<file path="src/rtl/inst_fetch_pkg.sv">
// rtl/inst_fetch_pkg.sv - shared widths, reset constants and encodings for the fetch stage
package inst_fetch_pkg;

  localparam int          PC_BUS   = 16;
  localparam int          INST_BUS = 16;
  localparam logic [15:0] NOP_INST = 16'h0800;
  localparam logic [15:0] RESET_PC = 16'h0000;

  typedef enum logic [1:0] {
    IF_BOOT = 2'd0,
    IF_RUN  = 2'd1,
    IF_WAIT = 2'd2
  } if_state_e;

  // Control applied to the IF/ID register each cycle.
  typedef enum logic [1:0] {
    IFID_HOLD   = 2'd0,
    IFID_LOAD   = 2'd1,
    IFID_BUBBLE = 2'd2
  } ifid_op_e;

endpackage

</file>
<file path="src/rtl/inst_fetch_if.sv">
// rtl/inst_fetch_if.sv - fetch-stage bundle: control inputs, instruction port and IF/ID outputs
interface inst_fetch_if #(
  parameter int PC_W   = inst_fetch_pkg::PC_BUS,
  parameter int INST_W = inst_fetch_pkg::INST_BUS
);
  import inst_fetch_pkg::*;

  logic              stall;
  logic              mem_ready;
  logic              br_taken;
  logic [PC_W-1:0]   br_target;
  logic [PC_W-1:0]   pc;
  logic [INST_W-1:0] inst;
  logic [INST_W-1:0] if_inst;
  logic [PC_W-1:0]   if_pc;
  logic [PC_W-1:0]   if_pc1;
  logic              if_valid;
  logic [15:0]       fetch_cnt;

  modport master (
    input  stall, mem_ready, br_taken, br_target, inst,
    output pc, if_inst, if_pc, if_pc1, if_valid, fetch_cnt
  );

  modport slave (
    output stall, mem_ready, br_taken, br_target, inst,
    input  pc, if_inst, if_pc, if_pc1, if_valid, fetch_cnt
  );

endinterface

</file>
<file path="src/rtl/inst_fetch_if_id_reg.sv">
// rtl/inst_fetch_if_id_reg.sv - IF/ID pipeline register with hold, load and bubble controls
module if_id_reg #(
  parameter int                PC_W     = inst_fetch_pkg::PC_BUS,
  parameter int                INST_W   = inst_fetch_pkg::INST_BUS,
  parameter logic [INST_W-1:0] NOP_INST = inst_fetch_pkg::NOP_INST
) (
  input  logic                     clk,
  input  logic                     rst,
  input  inst_fetch_pkg::ifid_op_e op,
  input  logic [INST_W-1:0]        ld_inst,
  input  logic [PC_W-1:0]          ld_pc,
  output logic [INST_W-1:0]        if_inst,
  output logic [PC_W-1:0]          if_pc,
  output logic [PC_W-1:0]          if_pc1,
  output logic                     if_valid
);
  import inst_fetch_pkg::*;

  always_ff @(posedge clk) begin
    if (!rst) begin
      if_inst  <= NOP_INST;
      if_pc    <= '0;
      if_pc1   <= '0;
      if_valid <= 1'b0;
    end else begin
      case (op)
        IFID_LOAD: begin
          if_inst  <= ld_inst;
          if_pc    <= ld_pc;
          if_pc1   <= ld_pc + PC_W'(1);
          if_valid <= 1'b1;
        end
        // A bubble leaves if_pc/if_pc1 pointing at the last real fetch.
        IFID_BUBBLE: begin
          if_inst  <= NOP_INST;
          if_valid <= 1'b0;
        end
        default: ;
      endcase
    end
  end

endmodule

</file>
<file path="src/rtl/inst_fetch.sv">
// rtl/inst_fetch.sv - program counter, next-PC selection, fetch FSM and fetch counter
module inst_fetch #(
  parameter int                PC_W     = inst_fetch_pkg::PC_BUS,
  parameter int                INST_W   = inst_fetch_pkg::INST_BUS,
  parameter logic [PC_W-1:0]   RESET_PC = inst_fetch_pkg::RESET_PC,
  parameter logic [INST_W-1:0] NOP_INST = inst_fetch_pkg::NOP_INST
) (
  input  logic         clk,
  input  logic         rst,
  inst_fetch_if.master bus
);
  import inst_fetch_pkg::*;

  if_state_e       state_q;
  logic [PC_W-1:0] pc_q;
  logic [15:0]     fetch_cnt_q;
  ifid_op_e        ifid_op;

  // Redirect beats stall beats a busy memory port; BOOT never touches IF/ID.
  always_comb begin
    ifid_op = IFID_HOLD;
    if (state_q != IF_BOOT) begin
      if (bus.br_taken)       ifid_op = IFID_BUBBLE;
      else if (bus.stall)     ifid_op = IFID_HOLD;
      else if (!bus.mem_ready) ifid_op = IFID_BUBBLE;
      else                    ifid_op = IFID_LOAD;
    end
  end

  always_ff @(posedge clk) begin
    if (!rst) begin
      state_q     <= IF_BOOT;
      pc_q        <= RESET_PC;
      fetch_cnt_q <= '0;
    end else begin
      case (state_q)
        IF_BOOT: state_q <= IF_RUN;
        default: begin
          if (bus.br_taken) begin
            pc_q    <= bus.br_target;
            state_q <= IF_RUN;
          end else if (bus.stall) begin
            state_q <= state_q;
          end else if (!bus.mem_ready) begin
            state_q <= IF_WAIT;
          end else begin
            pc_q        <= pc_q + PC_W'(1);
            fetch_cnt_q <= fetch_cnt_q + 16'd1;
            state_q     <= IF_RUN;
          end
        end
      endcase
    end
  end

  assign bus.pc        = pc_q;
  assign bus.fetch_cnt = fetch_cnt_q;

  if_id_reg #(
    .PC_W     (PC_W),
    .INST_W   (INST_W),
    .NOP_INST (NOP_INST)
  ) u_if_id_reg (
    .clk      (clk),
    .rst      (rst),
    .op       (ifid_op),
    .ld_inst  (bus.inst),
    .ld_pc    (pc_q),
    .if_inst  (bus.if_inst),
    .if_pc    (bus.if_pc),
    .if_pc1   (bus.if_pc1),
    .if_valid (bus.if_valid)
  );

endmodule

</file>
<file path="src/flat_wrapper.sv">
// flat-port wrapper written by rule: the top's interface ports become plain ports
module inst_fetch_flat import inst_fetch_pkg::*;
#(
  parameter int                PC_W     = inst_fetch_pkg::PC_BUS,
  parameter int                INST_W   = inst_fetch_pkg::INST_BUS,
  parameter logic [PC_W-1:0]   RESET_PC = inst_fetch_pkg::RESET_PC,
  parameter logic [INST_W-1:0] NOP_INST = inst_fetch_pkg::NOP_INST
)
  (clk, rst, bus_stall, bus_mem_ready, bus_br_taken, bus_br_target, bus_inst, bus_pc, bus_if_inst, bus_if_pc, bus_if_pc1, bus_if_valid, bus_fetch_cnt);
  inst_fetch_if #(.PC_W(PC_W), .INST_W(INST_W)) bus_i ();
  input  logic clk;
  input  logic rst;
  input wire logic [$bits(bus_i.stall)-1:0] bus_stall;
  input wire logic [$bits(bus_i.mem_ready)-1:0] bus_mem_ready;
  input wire logic [$bits(bus_i.br_taken)-1:0] bus_br_taken;
  input wire logic [$bits(bus_i.br_target)-1:0] bus_br_target;
  input wire logic [$bits(bus_i.inst)-1:0] bus_inst;
  output wire logic [$bits(bus_i.pc)-1:0] bus_pc;
  output wire logic [$bits(bus_i.if_inst)-1:0] bus_if_inst;
  output wire logic [$bits(bus_i.if_pc)-1:0] bus_if_pc;
  output wire logic [$bits(bus_i.if_pc1)-1:0] bus_if_pc1;
  output wire logic [$bits(bus_i.if_valid)-1:0] bus_if_valid;
  output wire logic [$bits(bus_i.fetch_cnt)-1:0] bus_fetch_cnt;
  assign bus_i.stall = bus_stall;
  assign bus_i.mem_ready = bus_mem_ready;
  assign bus_i.br_taken = bus_br_taken;
  assign bus_i.br_target = bus_br_target;
  assign bus_i.inst = bus_inst;
  assign bus_pc = bus_i.pc;
  assign bus_if_inst = bus_i.if_inst;
  assign bus_if_pc = bus_i.if_pc;
  assign bus_if_pc1 = bus_i.if_pc1;
  assign bus_if_valid = bus_i.if_valid;
  assign bus_fetch_cnt = bus_i.fetch_cnt;
  inst_fetch #(.PC_W(PC_W), .INST_W(INST_W), .RESET_PC(RESET_PC), .NOP_INST(NOP_INST)) u_core (.clk(clk), .rst(rst), .bus(bus_i));
endmodule
</file>
<file path="config.mk">
export PLATFORM = ihp-sg13g2
export DESIGN_NAME = inst_fetch_flat
export DESIGN_NICKNAME = d
export VERILOG_FILES = /design/src/rtl/inst_fetch_pkg.sv /design/src/rtl/inst_fetch_if.sv /design/src/rtl/inst_fetch_if_id_reg.sv /design/src/rtl/inst_fetch.sv /design/src/flat_wrapper.sv
export SDC_FILE = /design/constraint.sdc
export NUM_CORES = 1
export LEC_CHECK = 0
export ABC_AREA = 0
export BUFFER_PORTS_ARGS = -buffer_cell sg13g2_buf_1
export CORE_ASPECT_RATIO = 0.6
export CORE_MARGIN = 24
export CORE_UTILIZATION = 45
export DETAILED_ROUTE_END_ITERATION = 6
export GPL_TIMING_DRIVEN = 0
export PLACE_DENSITY = 0.71
export SLEW_MARGIN = 10
export SYNTH_ARGS = -nofsm -noshare
export SYNTH_HDL_FRONTEND = slang
export SYNTH_HIERARCHICAL = 1
export SYNTH_SLANG_ARGS = --single-unit
export TNS_END_PERCENT = 20
</file>
<file path="constraint.sdc">
create_clock -name clk -period 1.3 [get_ports clk]
set_input_delay 0.195 -clock clk [delete_from_list [all_inputs] [get_ports clk]]
set_output_delay 0.195 -clock clk [all_outputs]
set_load 0.02 [all_outputs]
</file>
<file path="ihp-sg13g2_excerpts/config.mk">
# Excerpt of ihp-sg13g2/config.mk
# The design's config.mk overrides what is set with ?=.
export DONT_USE_CELLS += \
sg13g2_lgcp_1 \
sg13g2_sighold \
sg13g2_slgcp_1 \
sg13g2_dfrbp_2
export IO_PLACER_V ?= Metal2
export IO_PLACER_H ?= Metal3
export CORE_MARGIN ?= 17.5
export PLACE_DENSITY ?= 0.65
export MIN_ROUTING_LAYER    ?= Metal2
export MAX_ROUTING_LAYER    ?= Metal5
</file>
<file path="ihp-sg13g2_excerpts/tech.lef">
# Excerpt of ihp-sg13g2/lef/sg13g2_tech.lef
LAYER Metal1
  TYPE ROUTING ;
  DIRECTION HORIZONTAL ;
  PITCH 0.42 ;
  WIDTH 0.16 ;
END Metal1
LAYER Metal2
  TYPE ROUTING ;
  DIRECTION VERTICAL ;
  PITCH 0.48 ;
  WIDTH 0.20 ;
END Metal2
LAYER Metal3
  TYPE ROUTING ;
  DIRECTION HORIZONTAL ;
  PITCH 0.42 ;
  WIDTH 0.20 ;
END Metal3
LAYER Metal4
  TYPE ROUTING ;
  DIRECTION VERTICAL ;
  PITCH 0.48 ;
  WIDTH 0.20 ;
END Metal4
LAYER Metal5
  TYPE ROUTING ;
  DIRECTION HORIZONTAL ;
  PITCH 0.42 ;
  WIDTH 0.20 ;
END Metal5
# Excerpt of ihp-sg13g2/lef/sg13g2_stdcell.lef
SITE CoreSite
  CLASS CORE ;
  SIZE 0.48 BY 3.78 ;
END CoreSite
</file>
<file path="ihp-sg13g2_excerpts/setRC.tcl">
# Excerpt of ihp-sg13g2/setRC.tcl
# Resistance in kohm and capacitance in pF, per um of wire. Final timing uses extracted values instead.
set_layer_rc -layer Metal2 -resistance 2.53519E-03 -capacitance 1.69121E-04
set_layer_rc -layer Metal3 -resistance 1.54329E-03 -capacitance 1.82832E-04
set_layer_rc -layer Metal4 -resistance 6.31424E-04 -capacitance 1.66454E-04
set_layer_rc -layer Metal5 -resistance 6.84051E-04 -capacitance 8.57431E-05
set_wire_rc -signal -resistance 2.07259E-03 -capacitance 1.73072E-04
set_wire_rc -clock -resistance 2.48603E-03 -capacitance 1.44812E-04
</file>
<file path="ihp-sg13g2_excerpts/cells.lib">
/* An excerpt, not the whole library; the values are those that the flow read. Cells: for some kinds
   of gate, the type with the most instances after synthesis of run 1. It also covers part of the
   worst setup path after synthesis of run 1. Delay tables are given for some arcs of that path, cut
   to the rows and columns near its slews and loads. Where several tables fit an arc's edges, the
   slowest sets its delay; tables that set no delay on this path are left out. Further tables are
   examples, with their first few index points only. Other cells, attributes and tables are omitted.
   */
/* ihp-sg13g2/lib/sg13g2_stdcell_typ_1p20V_25C.lib */
library (sg13g2_stdcell_typ_1p20V_25C) {
  delay_model : table_lookup;
  capacitive_load_unit (1,pf);
  leakage_power_unit : "1pW";
  time_unit : "1ns";
  voltage_unit : "1V";
  nom_temperature : 25;
  nom_voltage : 1.2;
  operating_conditions (sg13g2_stdcell_typ_1p20V_25C) {
    process : 1;
    temperature : 25;
    voltage : 1.2;
  }
  lu_table_template (TIMING_DELAY_7x7ds1) {
    variable_1 : input_net_transition;
    variable_2 : total_output_net_capacitance;
  }
  power_lut_template (passive_POWER_7x1ds1) {
    variable_1 : input_transition_time;
  }
  cell (sg13g2_a21oi_1) {
    area : 9.072;
    cell_leakage_power : 114.477;
    pin (Y) {
      direction : "output";
      function : "!((A1*A2)+B1)";
    }
    pin (A1) {
      direction : "input";
      capacitance : 0.00301392;
    }
    pin (A2) {
      direction : "input";
      capacitance : 0.00304949;
    }
    pin (B1) {
      direction : "input";
      capacitance : 0.00287829;
    }
  }
  cell (sg13g2_a22oi_1) {
    area : 10.8486;
    pin (Y) {
      direction : "output";
      function : "!((A1*A2)+(B1*B2))";
      timing () {
        related_pin : "A2";
        timing_sense : negative_unate;
        timing_type : combinational;
        when : "(A1 * B1)";
        cell_fall (TIMING_DELAY_7x7ds1) {
          index_1 ("0.0186, 0.0966");
          index_2 ("0.001, 0.0234, 0.039");
          values ( \
            "0.0483823, 0.143352, 0.207556", \
            "0.0785711, 0.180684, 0.24529" \
          );
        }
      }
    }
    pin (A1) {
      direction : "input";
      capacitance : 0.00310361;
    }
    pin (A2) {
      direction : "input";
      capacitance : 0.00309569;
    }
    pin (B1) {
      direction : "input";
      capacitance : 0.00303787;
    }
    pin (B2) {
      direction : "input";
      capacitance : 0.00301539;
    }
  }
  cell (sg13g2_and2_1) {
    area : 9.072;
    cell_leakage_power : 137.61;
    pin (X) {
      direction : "output";
      function : "(A*B)";
    }
    pin (A) {
      direction : "input";
      capacitance : 0.00254256;
    }
    pin (B) {
      direction : "input";
      capacitance : 0.00253612;
    }
  }
  cell (sg13g2_buf_2) {
    area : 9.072;
    pin (X) {
      direction : "output";
      function : "A";
      timing () {
        related_pin : "A";
        timing_sense : positive_unate;
        timing_type : combinational;
        cell_rise (TIMING_DELAY_7x7ds1) {
          index_1 ("0.0966, 0.174");
          index_2 ("0.001, 0.0468, 0.078");
          values ( \
            "0.0935084, 0.164723, 0.20844", \
            "0.117733, 0.190429, 0.234213" \
          );
        }
      }
    }
    pin (A) {
      direction : "input";
      capacitance : 0.00261926;
    }
  }
  cell (sg13g2_dfrbpq_1) {
    area : 48.9888;
    cell_leakage_power : 510.516;
    pin (Q) {
      direction : "output";
      function : "IQ";
    }
    pin (CLK) {
      direction : "input";
      capacitance : 0.00276968;
      internal_power () {
        rise_power (passive_POWER_7x1ds1) {
          index_1 ("0.0186, 0.0966");
          values ( \
            "0.0110468, 0.0106605" \
          );
        }
      }
    }
    pin (D) {
      direction : "input";
      capacitance : 0.00141962;
    }
    pin (RESET_B) {
      direction : "input";
      capacitance : 0.00508666;
    }
    ff (IQ,IQN) {
      clear : "RESET_B'";
      clocked_on : "CLK";
      next_state : "D";
    }
  }
  cell (sg13g2_nand2b_1) {
    area : 9.072;
    pin (Y) {
      direction : "output";
      function : "!(!A_N*B)";
      timing () {
        related_pin : "A_N";
        timing_sense : positive_unate;
        timing_type : combinational;
        cell_fall (TIMING_DELAY_7x7ds1) {
          index_1 ("0.0186, 0.0966, 0.174");
          index_2 ("0.001, 0.0234");
          values ( \
            "0.0626503, 0.158686", \
            "0.0948581, 0.191487", \
            "0.11484, 0.211766" \
          );
        }
      }
    }
    pin (A_N) {
      direction : "input";
      capacitance : 0.00224218;
    }
    pin (B) {
      direction : "input";
      capacitance : 0.00302537;
    }
  }
  cell (sg13g2_nor2_1) {
    area : 7.2576;
    cell_leakage_power : 82.9235;
    pin (Y) {
      direction : "output";
      function : "!(A+B)";
    }
    pin (A) {
      direction : "input";
      capacitance : 0.00304068;
    }
    pin (B) {
      direction : "input";
      capacitance : 0.00291906;
    }
  }
  cell (sg13g2_nor2b_1) {
    area : 9.072;
    pin (Y) {
      direction : "output";
      function : "!(A+!B_N)";
      timing () {
        related_pin : "A";
        timing_sense : negative_unate;
        timing_type : combinational;
        cell_rise (TIMING_DELAY_7x7ds1) {
          index_1 ("0.0186, 0.0966, 0.174");
          index_2 ("0.001, 0.0234");
          values ( \
            "0.035322, 0.168088", \
            "0.0582541, 0.20336", \
            "0.0706163, 0.236802" \
          );
        }
      }
      timing () {
        related_pin : "B_N";
        timing_sense : positive_unate;
        timing_type : combinational;
        cell_rise (TIMING_DELAY_7x7ds1) {
          index_1 ("0.174, 0.3294, 0.6408");
          index_2 ("0.001, 0.0234, 0.039");
          values ( \
            "0.126989, 0.258726, 0.348764", \
            "0.15766, 0.290193, 0.380441", \
            "0.199678, 0.335331, 0.425212" \
          );
        }
      }
    }
    pin (A) {
      direction : "input";
      capacitance : 0.00292348;
    }
    pin (B_N) {
      direction : "input";
      capacitance : 0.00226593;
    }
  }
  cell (sg13g2_nor3_1) {
    area : 9.072;
    pin (Y) {
      direction : "output";
      function : "!(A+B+C)";
      timing () {
        related_pin : "B";
        timing_sense : negative_unate;
        timing_type : combinational;
        cell_rise (TIMING_DELAY_7x7ds1) {
          index_1 ("0.0186, 0.0966");
          index_2 ("0.001, 0.0234, 0.039");
          values ( \
            "0.0713288, 0.270165, 0.406929", \
            "0.0964829, 0.298894, 0.436026" \
          );
        }
      }
    }
    pin (A) {
      direction : "input";
      capacitance : 0.00301098;
    }
    pin (B) {
      direction : "input";
      capacitance : 0.00302226;
    }
    pin (C) {
      direction : "input";
      capacitance : 0.00289876;
    }
  }
  cell (sg13g2_o21ai_1) {
    area : 9.072;
    cell_leakage_power : 126.64;
    pin (Y) {
      direction : "output";
      function : "!((A1+A2)*B1)";
    }
    pin (A1) {
      direction : "input";
      capacitance : 0.00337155;
    }
    pin (A2) {
      direction : "input";
      capacitance : 0.0033406;
    }
    pin (B1) {
      direction : "input";
      capacitance : 0.00320963;
    }
  }
}
</file>
Use of the excerpt's cells after synthesis of run 1
instances and area
  library cell                   number  total area (um2)
  dfrbpq_1                       83      4066.1
  nor2_1                         39      283.0
  a21oi_1                        35      317.5
  o21ai_1                        31      281.2
  and2_1                         27      244.9
  a22oi_1                        21      227.8
  nor2b_1                        21      190.5
  buf_2                          13      117.9
  nor3_1                         10      90.7
  nand2b_1                       7       63.5
  types not in the excerpt (21)  154     1796.3
  all cells                      441     7679.6

Worst setup path after synthesis of run 1, arc by arc
OpenSTA, ideal clock, no wires.

launch
  path kind = input to register
  arrival at the input port = 0.1950 ns

arcs
  library cell  timing arc  edges       slew at the input (ns)  fanout  load capacitance (pF)  cell delay (ns)
  nand2b_1      A_N->Y      fall->fall  0.0000                  3       0.0118                 0.1011
  nor3_1        B->Y        fall->rise  0.0805                  6       0.0188                 0.2517
  nor2b_1       B_N->Y      rise->rise  0.2706                  4       0.0110                 0.2050
  buf_2         A->X        rise->rise  0.1147                  10      0.0437                 0.1658
  buf_2         A->X        rise->rise  0.0989                  10      0.0334                 0.1446
  a22oi_1       A2->Y       rise->fall  0.0794                  1       0.0028                 0.0802
  nor2b_1       A->Y        fall->rise  0.0595                  1       0.0014                 0.0499

at the end point
  data arrival time = 1.1933 ns
  required time = 1.1780 ns
  path slack = -0.0153 ns

==> flow_metrics.env, run 1 <==
export IMPL_status="finished, violations left"
export IMPL_violations="max-fanout violations"
export IMPL_grt_max_degree=17
export IMPL_pre_cts_ws_ps=-665.2
export IMPL_total_power_mw=6.800
export IMPL_drtPass1Iterations=5
export IMPL_end_kind="register"
export IMPL_vdd_drop_max_uv=9880
export IMPL_die_x_um=216.7
export IMPL_p_leak_nw=428.7
export IMPL_wl_metal4_um=674
export IMPL_ys_seq_area_share_pct=52.95
export IMPL_totalWireLength_mm=20.55
export IMPL_clk_pin_slew_ps=30
export IMPL_rows=26
export IMPL_syn_inst=441
export IMPL_r2r_worst_path_cells=9
export IMPL_synth_seq_cells=83
export IMPL_drc=0
export IMPL_ys_flop_type="dfrbpq_1"
export IMPL_h_tree_depth=4
export IMPL_clk_path_buf_depth=2
export IMPL_antenna_found_initial=0
export IMPL_avgSynthCellArea_sq_um=17.42
export IMPL_maxCapViolCount=0
export IMPL_post_drt_wl_per_cell_um=27.99
export IMPL_max_stage_delay_ps=240
export IMPL_core_sq_mm=0.01656
export IMPL_cts_tree="done"
export IMPL_path_cells="nor2_2, nor3_2, nor2b_2, buf_2, nor2b_2, buf_2, buf_4, a22oi_1, nor2b_1"
export IMPL_timing_final_max_slew_violations=0
export IMPL_area_growth_pct=41.89
export IMPL_fmax_ghz=0.7777
export IMPL_ys_types=31
export IMPL_wl_metal3_mm=9.622
export IMPL_finalWorstSetupSlack_ps=14.19
export IMPL_multi_input_area_sq_mm=0.003373
export IMPL_nWellTaps=0
export IMPL_synth_top_cell_area_share_pct=52.95
export IMPL_crit_required_ps=1490
export IMPL_nets=760
export IMPL_post_route_period_util_pct=98.91
export IMPL_viasPerCell=5.650
export IMPL_hold_ws_ps=82.28
export IMPL_relSlewSlack_pct=88.39
export IMPL_n_antenna_cell=0
export IMPL_startpoint_type="register"
export IMPL_cts_root_buffer="buf_8"
export IMPL_gp_congestion=0.5530
export IMPL_clk_latency_ps=300
export IMPL_ctsHoldBuffers=0
export IMPL_drtIter0Drc=221
export IMPL_drt_metal2_wl_mm=10.21
export IMPL_grt_pass1_vias=4143
export IMPL_die_area_sq_mm=0.03232
export IMPL_min_period_ps=1286
export IMPL_grt_setup_unrepaired="true"
export IMPL_hold_viol_final=0
export IMPL_netlist_area_sq_mm=0.007680
export IMPL_pin_count=118
export IMPL_die_height_um=149.2
export IMPL_setup_viol=0
export IMPL_port_buffers=116
export IMPL_seqCellArea_sq_mm=0.004090
export IMPL_crit_path_max_fanout=8
export IMPL_initial_core_util_pct=46.38
export IMPL_nFillCells=814
export IMPL_critPathArrivalTime_ps=1470
export IMPL_drv_fanout=1
export IMPL_min_path_cells=3
export IMPL_min_delay_path_class="in -> reg"
export IMPL_drive_above_1_share_pct=11.85
export IMPL_worstMarginPinSlew_ps=291.0
export IMPL_power_density_mw_per_mm2=624.0
export IMPL_track_usage_pct=8.358
export IMPL_crit_type="reg -> reg"
export IMPL_cts_buffers=17
export IMPL_grt_overflow_total=0
export IMPL_layout_common_cells="166 x buf_1, 83 x tiehi, 70 x dfrbpq_1, 38 x nor2_1, 34 x a21oi_1"
export IMPL_final_common_cell="buf_1"
export IMPL_hpwlAfterDp_mm=15.93
export IMPL_clock_sinks=83
export IMPL_synth_area_leader_cell="dfrbpq_1"
export IMPL_ys_warn_count=5
export IMPL_ant_nets=0
export IMPL_fin_tns_setup_ps=0
export IMPL_cp_slowest_cell="nor2b_2"
export IMPL_utilization_pct=65.81
export IMPL_skew_ps=15.63
export IMPL_grt_pass1_wl_mm=30.20
export IMPL_vias=4147
export IMPL_synthTopCellsByArea="dfrbpq_1 53%, mux2_1 4.5%, a21oi_1 4.1%"
[flip-flops by register name (all words and copies together), names as in the netlist]
| signal | count |
|---|---|
| u_core/u_if_id_reg/if_inst | 16 |
| u_core/bus.fetch_cnt | 16 |
| u_core/bus.pc | 16 |
| u_core/state_q | 2 |
| u_core/u_if_id_reg/if_pc | 16 |
| u_core/u_if_id_reg/if_pc1 | 16 |
| u_core/u_if_id_reg/if_valid | 1 |
[path summary, 6_finish.rpt]
check,slack (ps),to,from
setup reg to reg,10,u_core/u_if_id_reg/if_inst[8],u_core/state_q[0]
hold reg to reg,310,u_core/u_if_id_reg/if_inst[5],u_core/u_if_id_reg/if_inst[5]
setup / recovery,10,u_core/u_if_id_reg/if_inst[8],u_core/state_q[0]
hold / removal,80,u_core/u_if_id_reg/if_inst[15],bus_inst[15]
[cell usage after synthesis, types with 7 or more instances]
master and count:
a21oi_1 35, a22oi_1 21, and2_1 27, buf_1 13, buf_2 13, dfrbpq_1 83
inv_1 10, mux2_1 19, nand2_1 16, nand2b_1 7, nand3_1 19, nand4_1 13
nor2_1 39, nor2b_1 21, nor3_1 10, nor4_1 9, o21ai_1 31, xnor2_1 17
xor2_1 12
[stage by stage]
step                      cell area (sq um)  instances
after floorplan                        8275        522
after global placement                 9117        638
after detailed placement               9415        679
after CTS                             10460        717
after global routing                  10900        734
final                                 10900        734
[critical path, delay by kind of cell (launching register included)]
| kind | cells | cell delay (ps) |
|---|---|---|
| simple gates | 5 | 550 |
| buf+inv | 3 | 320 |
| flops | 1 | 200 |
| compound gates | 1 | 110 |
[cell families after synthesis]
logic type	synth area share, %
AOI/OAI and AO/OA	12.13
muxes	4.749
buffers and inverters	3.662
other	0.1890
xor gates and xnor gates	5.481
and+or+nand+nor	20.84
DFF	52.95
[cell type report]
class | count | area share, %
Multi-Input combinational cell | 319 | 30.95
Inverter | 10 | 0.4995
Sequential cell | 83 | 37.53
Tie cell | 83 | 5.528
Buffer | 27 | 2.830
Clock buffer | 17 | 6.876
Clock inverter | 13 | 0.6493
Timing Repair Buffer | 182 | 15.13
[metal layers]
layer,share of wire (%),vias to the layer above,global-route usage (%)
Metal5,0.21,-,0
Metal1,-,2106,-
Metal2,50,1896,20.09
Metal3,47,139,14.07
Metal4,3.3,6,0
[power by group]
part	total (mW)	internal, mW	switching, mW
combinational	0.488	0.192	0.296
clock	2.74	1.87	0.865
sequential	3.58	3.54	0.0378
[repair_timing]
item,4_1_cts,5_1_grt
resized for setup,39,44
pin swaps,5,12
setup buffers,9,17
setup endpoints to repair,69,58
Note: power is estimated with default switching activity, not from simulation.
==> run 2: changes to the inputs <==
--- a/config.mk
+++ b/config.mk
@@ -12,7 +12,7 @@
 export CORE_UTILIZATION = 45
 export DETAILED_ROUTE_END_ITERATION = 6
 export GPL_TIMING_DRIVEN = 0
-export PLACE_DENSITY = 0.71
+export PLACE_DENSITY = 0.73
 export SLEW_MARGIN = 10
 export SYNTH_ARGS = -nofsm -noshare
 export SYNTH_HDL_FRONTEND = slang
==> run 2 against run 1 <==
Compared with the run above:
- the flow finishes with violations (max-fanout violations, negative setup slack)
- non-clock buffer count grew 1
- count of clock-buffer cells in the layout is the same
- critical path depth shrank 2
- flip-flop and latch count is the same
- combinational power is essentially flat
- cell count grew 0.14%
- final area shrank 0.55%
- register-to-register slack lost 40 ps
- wire length grew 1.8%
- critical endpoint is now u_core/bus.pc[13]
==> flow_metrics.env, run 2 (same netlist as run 1, synthesis figures left out) <==
export IMPL_finalWorstSetupSlack_ps=-21.10
export IMPL_n_antenna_cell=0
export IMPL_min_path_cells=3
export IMPL_post_drt_wl_per_cell_um=28.46
export IMPL_power_density_mw_per_mm2=625.4
export IMPL_die_height_um=149.2
export IMPL_r2r_end="u_core/bus.pc[13]"
export IMPL_cts_root_buffer="buf_8"
export IMPL_p_leak_nw=432.7
export IMPL_post_route_period_util_pct=101.6
export IMPL_grt_pass1_wl_mm=30.19
export IMPL_grt_setup_unrepaired="true"
export IMPL_area_growth_pct=41.11
export IMPL_max_stage_delay_ps=230
export IMPL_grt_overflow_total=0
export IMPL_hp_start="bus_inst[6]"
export IMPL_drt_metal2_wl_mm=10.25
export IMPL_drtPass1Iterations=4
export IMPL_layout_common_cells="168 x buf_1, 83 x tiehi, 70 x dfrbpq_1, 38 x nor2_1, 34 x a21oi_1"
export IMPL_grt_pass1_vias=4172
export IMPL_min_period_ps=1321
export IMPL_vdd_drop_max_uv=8670
export IMPL_min_delay_path_class="in -> reg"
export IMPL_port_buffers=116
export IMPL_nWellTaps=0
export IMPL_wl_metal3_mm=9.573
export IMPL_initial_core_util_pct=46.38
export IMPL_gp_congestion=0.5394
export IMPL_fmax_ghz=0.7569
export IMPL_utilization_pct=65.45
export IMPL_clk_path_buf_depth=2
export IMPL_drv_fanout=1
export IMPL_r2r_worst_path_cells=7
export IMPL_crit_type="reg -> reg"
export IMPL_seqCellArea_sq_mm=0.004090
export IMPL_vias=4215
export IMPL_core_sq_mm=0.01656
export IMPL_multi_input_area_sq_mm=0.003375
export IMPL_relSlewSlack_pct=84.80
export IMPL_drive_above_1_share_pct=11.56
export IMPL_cp_slowest_cell="nor4_2"
export IMPL_path_cells="buf_8, nand3_1, nor4_2, buf_8, nand3_1, mux2_1, a21o_1"
export IMPL_grt_max_degree=17
export IMPL_cts_buffers=17
export IMPL_violations="max-fanout violations, negative setup slack"
export IMPL_clock_sinks=83
export IMPL_drtIter0Drc=296
export IMPL_r2r_slack_ps=-20
export IMPL_pre_cts_ws_ps=-654.9
export IMPL_ant_nets=0
export IMPL_skew_ps=4.204
export IMPL_pin_count=118
export IMPL_ctsHoldBuffers=0
export IMPL_rr_startpoint="u_core/bus.pc[2]"
export IMPL_dpl_cell_area_sq_mm=0.009415
export IMPL_totalWireLength_mm=20.92
export IMPL_startpoint_type="register"
export IMPL_crit_required_ps=1480
export IMPL_wl_metal4_mm=1.083
export IMPL_track_usage_pct=8.418
export IMPL_maxCapViolCount=0
export IMPL_status="finished, violations left"
export IMPL_antenna_found_initial=0
export IMPL_critPathArrivalTime_ps=1500
export IMPL_hold_path_end="u_core/u_if_id_reg/if_inst[6]"
export IMPL_die_area_sq_mm=0.03232
export IMPL_drc=0
export IMPL_h_tree_depth=4
export IMPL_nFillCells=803
export IMPL_cts_tree="done"
export IMPL_die_x_um=216.7
export IMPL_hpwlAfterDp_mm=15.94
export IMPL_end_kind="register"
export IMPL_setup_viol=2
export IMPL_worstMarginPinSlew_ps=381.1
export IMPL_clk_latency_ps=300
export IMPL_rows=26
export IMPL_hold_viol_final=0
export IMPL_finalInstanceArea_sq_mm=0.01084
export IMPL_crit_path_max_fanout=8
export IMPL_viasPerCell=5.735
export IMPL_clk_pin_slew_ps=30
export IMPL_nets=761
export IMPL_hold_ws_ps=94.66
export IMPL_final_common_cell="buf_1"
export IMPL_timing_final_max_slew_violations=0
==> run 2: cell types whose count changed in the layout (fill, tap and decap cells not counted), moves of 2 or more <==
cell and delta:
buf_1 +2, buf_8 +5, buf_16 -4, buf_2 -3
==> run 2: worst max-delay path by stage <==
stage | endpoint | from | slack (ps) | depth (start not counted)
6_report | u_core/bus.pc[13] | u_core/bus.pc[2] | -20 | 7
5_1_grt | u_core/bus.pc[10] | u_core/bus.pc[2] | -80 | 7
4_1_cts | u_core/bus.pc[15] | u_core/bus.pc[10] | 0.2 | 6
3_5_place_dp | u_core/u_if_id_reg/if_inst[1] | bus_stall | -650 | 10
3_3_place_gp | u_core/u_if_id_reg/if_inst[7] | bus_stall | -320 | 8
2_1_floorplan | u_core/bus.pc[10] | u_core/bus.pc[0] | 50 | 5
==> run 2: area by class of cell <==
| type | count | area share, % |
|---|---|---|
| repair buffers | 183 | 14.85 |
| inverters | 10 | 0.5023 |
| clock buffers | 17 | 6.914 |
| multi-input cells | 319 | 31.14 |
| plain buffers | 27 | 2.645 |
| clock inverters | 13 | 0.6529 |
| tie cells | 83 | 5.558 |
| flip-flops and latches | 83 | 37.74 |
==> run 2: what timing repair did <==
item                       CTS  global route
setup buffers                9            19
setup endpoints to repair   66            58
hold endpoints to repair     0             0
pin swaps                    5            13
gates resized for setup     39            42
==> run 2: power by group <==
part	internal [mW]	switching (mW)	total (mW)
Combinational	0.191	0.297	0.488
Clock	1.87	0.841	2.71
Sequential	3.54	0.0403	3.58
==> run 2: critical path: cells and delay by family, from the launching register on <==
family          cells  cell delay (ps)
flops               1              190
simple gates        3              530
mux                 1              150
buf+inv             2              210
compound gates      1              120
==> run 2: stage by stage <==
step	total power, mW	setup TNS, ps	instances
after floorplan	3.837	0	522
after global placement	3.968	-14210	638
after detailed placement	4.014	-27500	679
after CTS	6.760	0	717
after global routing	6.982	-533.5	735
final	6.778	-23.96	735
==> run 2: layer usage <==
layer,vias to the layer above,share of wire (%),global-route usage [%]
Metal1,2111,-,-
Metal2,1892,49,20.06
Metal3,210,46,14.21
Metal4,2,5.2,0.1259
Metal5,-,0.014,0
==> run 3: changes to the inputs <==
--- a/config.mk
+++ b/config.mk
@@ -7,12 +7,14 @@
 export LEC_CHECK = 0
 export ABC_AREA = 0
 export BUFFER_PORTS_ARGS = -buffer_cell sg13g2_buf_1
+export CELL_PAD_IN_SITES_DETAIL_PLACEMENT = 1
+export CELL_PAD_IN_SITES_GLOBAL_PLACEMENT = 2
 export CORE_ASPECT_RATIO = 0.6
 export CORE_MARGIN = 24
-export CORE_UTILIZATION = 45
+export CORE_UTILIZATION = 32
 export DETAILED_ROUTE_END_ITERATION = 6
 export GPL_TIMING_DRIVEN = 0
-export PLACE_DENSITY = 0.73
+export PLACE_DENSITY_LB_ADDON = 0.1
 export SLEW_MARGIN = 10
 export SYNTH_ARGS = -nofsm -noshare
 export SYNTH_HDL_FRONTEND = slang
==> constraint.sdc (replaced) <==
create_clock -name clk -period 1.3 [get_ports clk]
set_input_delay 0.065 -clock clk [delete_from_list [all_inputs] [get_ports clk]]
set_output_delay 0.065 -clock clk [all_outputs]
set_load 0.02 [all_outputs]
==> run 3 against run 2 <==
Compared with the run above:
- clock skew up 4.8 ps
- via count is 2.9% lower
- critical endpoint is now u_core/bus.pc[15]
- critical path type unchanged
- flip-flop and latch count unchanged
- combinational power up 15%
- setup slack improved by 46 ps
- the flow finishes with violations (max-fanout violations)
- wire length increased by 15%
- total power increased by 1.9%
- worst hold slack worse by 73 ps
==> flow_metrics.env, run 3 (same netlist as run 1, synthesis figures left out) <==
export IMPL_drv_fanout=1
export IMPL_nFillCells=1622
export IMPL_crit_required_ps=1480
export IMPL_total_power_mw=6.909
export IMPL_startpoint_type="register"
export IMPL_layout_common_cells="172 x buf_1, 83 x tiehi, 69 x dfrbpq_1, 38 x nor2_1, 33 x a21oi_1"
export IMPL_seqPwrFrac_pct=51.8
export IMPL_totalWireLength_mm=23.98
export IMPL_grt_overflow_total=0
export IMPL_clk_pin_slew_ps=30
export IMPL_gp_congestion=0.5124
export IMPL_p_clk_share_pct=40.1
export IMPL_hpwlAfterDp_mm=18.57
export IMPL_drive_above_1_share_pct=13.00
export IMPL_max_stage_delay_ps=230
export IMPL_critical_path_top_delay_family="simple AND/OR/NAND/NOR gates"
export IMPL_finalInstanceArea_sq_mm=0.01149
export IMPL_h_tree_depth=4
export IMPL_die_area_sq_mm=0.04166
export IMPL_timing_final_max_slew_violations=0
export IMPL_grt_pass1_vias=4600
export IMPL_clk_latency_ps=300
export IMPL_path_cells="buf_8, nand4_1, or2_1, nor4_2, mux2_1, a21o_1"
export IMPL_core_sq_mm=0.02340
export IMPL_ant_nets=0
export IMPL_die_x_um=248.0
export IMPL_relSlewSlack_pct=85.61
export IMPL_violations="max-fanout violations"
export IMPL_cts_root_buffer="buf_8"
export IMPL_crit_type="reg -> reg"
export IMPL_critPathArrivalTime_ps=1450
export IMPL_clk_path_buf_depth=2
export IMPL_min_path_cells=3
export IMPL_cp_slowest_cell="nor4_2"
export IMPL_maxCapViolCount=0
export IMPL_p_switching_mw=1.252
export IMPL_end_kind="register"
export IMPL_area_growth_pct=49.59
export IMPL_skew_ps=9.009
export IMPL_switching_share_pct=18.12
export IMPL_drc=0
export IMPL_min_delay_path_class="in -> reg"
export IMPL_p_leak_nw=749.1
export IMPL_pin_count=118
export IMPL_cts_tree="done"
export IMPL_r2r_worst_path_cells=6
export IMPL_nWellTaps=0
export IMPL_grt_setup_unrepaired="true"
export IMPL_hold_viol_final=0
export IMPL_drtIter0Drc=195
export IMPL_die_height_um=168
export IMPL_track_usage_pct=7.682
export IMPL_setup_viol=0
export IMPL_status="finished, violations left"
export IMPL_seqCellArea_sq_mm=0.004091
export IMPL_combPwrFrac_pct=8.2
export IMPL_clock_sinks=83
export IMPL_pre_cts_ws_ps=-908.9
export IMPL_worstMarginPinSlew_ps=360.8
export IMPL_port_buffers=116
export IMPL_initial_core_util_pct=32.82
export IMPL_finalWorstSetupSlack_ps=24.74
export IMPL_vdd_drop_max_uv=25540
export IMPL_cp_num_cells=6
export IMPL_min_period_ps=1275
export IMPL_viasPerCell=5.321
export IMPL_grt_max_degree=17
export IMPL_multi_input_area_sq_mm=0.003400
export IMPL_cts_buffers=17
export IMPL_n_antenna_cell=0
export IMPL_nets=795
export IMPL_dpl_cell_area_sq_mm=0.009408
export IMPL_p_int_mw=5.657
export IMPL_grt_pass1_wl_mm=35.55
export IMPL_vias=4092
export IMPL_final_common_cell="buf_1"
export IMPL_crit_path_max_fanout=8
export IMPL_post_route_period_util_pct=98.10
export IMPL_drtPass1Iterations=4
export IMPL_rows=31
export IMPL_crit_buf_inv=1
export IMPL_post_drt_wl_per_cell_um=31.18
export IMPL_antenna_found_initial=0
export IMPL_fmax_ghz=0.7842
export IMPL_power_density_mw_per_mm2=601.4
## run 3: per-layer routing
layer	vias to the layer above	wire (um)	global-route usage [%]
Metal1	2187	-	-
Metal2	1879	12280	17.28
Metal3	26	11460	13.77
Metal4	0	241	0
Metal5	-	0	0
## run 3: path summary, 6_finish.rpt
kind                     startpoint                 to  slack [ps]
setup / recovery   u_core/bus.pc[9]  u_core/bus.pc[15]          20
hold / removal    bus_br_target[14]  u_core/bus.pc[14]          20
setup reg to reg   u_core/bus.pc[9]  u_core/bus.pc[15]          20
hold reg to reg   u_core/state_q[1]  u_core/state_q[1]         300
## run 3: layout make-up
class,instances,share of cell area (%)
repair buffers,217,18.98
plain buffers,27,2.953
clock buffers,17,6.522
clock inverters,13,0.6159
inverters,10,0.4738
multi-input cells,319,29.60
flip-flops and latches,83,35.61
tie cells,83,5.243
## run 3: power by group through the flow
stage / clock, mW / combinational (mW) / sequential (mW)
after floorplan: 0 / 0.196 / 3.64
after global placement: 0 / 0.354 / 3.63
after detailed placement: 0 / 0.434 / 3.60
after global routing: 2.92 / 0.624 / 3.58
final: 2.77 / 0.563 / 3.58
after CTS: 2.83 / 0.518 / 3.58
## run 3: worst register-to-register path, delay by kind of cell (launching register included)
| family | cells | stage delay, ps |
|---|---|---|
| flops | 1 | 200 |
| mux | 1 | 220 |
| simple gates | 3 | 530 |
| buf+inv | 1 | 90 |
| compound gates | 1 | 120 |
## run 3: timing repair
action | CTS | global route
gates resized for setup | 76 | 34
hold endpoints to repair | 20 | 0
endpoints found under the setup margin | 71 | 57
setup buffers | 18 | 23
hold buffers | 20 | 0
pin swaps | 11 | 13
## run 3: through the flow
stage	utilization (%)	hold slack, ps	instances	TNS (ps)
6_report	49.10	22.14	769	0
5_1_grt	49.10	8.620	769	-407.1
4_1_cts	47.21	4.230	746	-14.92
3_5_place_dp	40.21	261.4	679	-38430
3_3_place_gp	38.93	256.1	638	-19620
2_1_floorplan	-	183.4	522	0
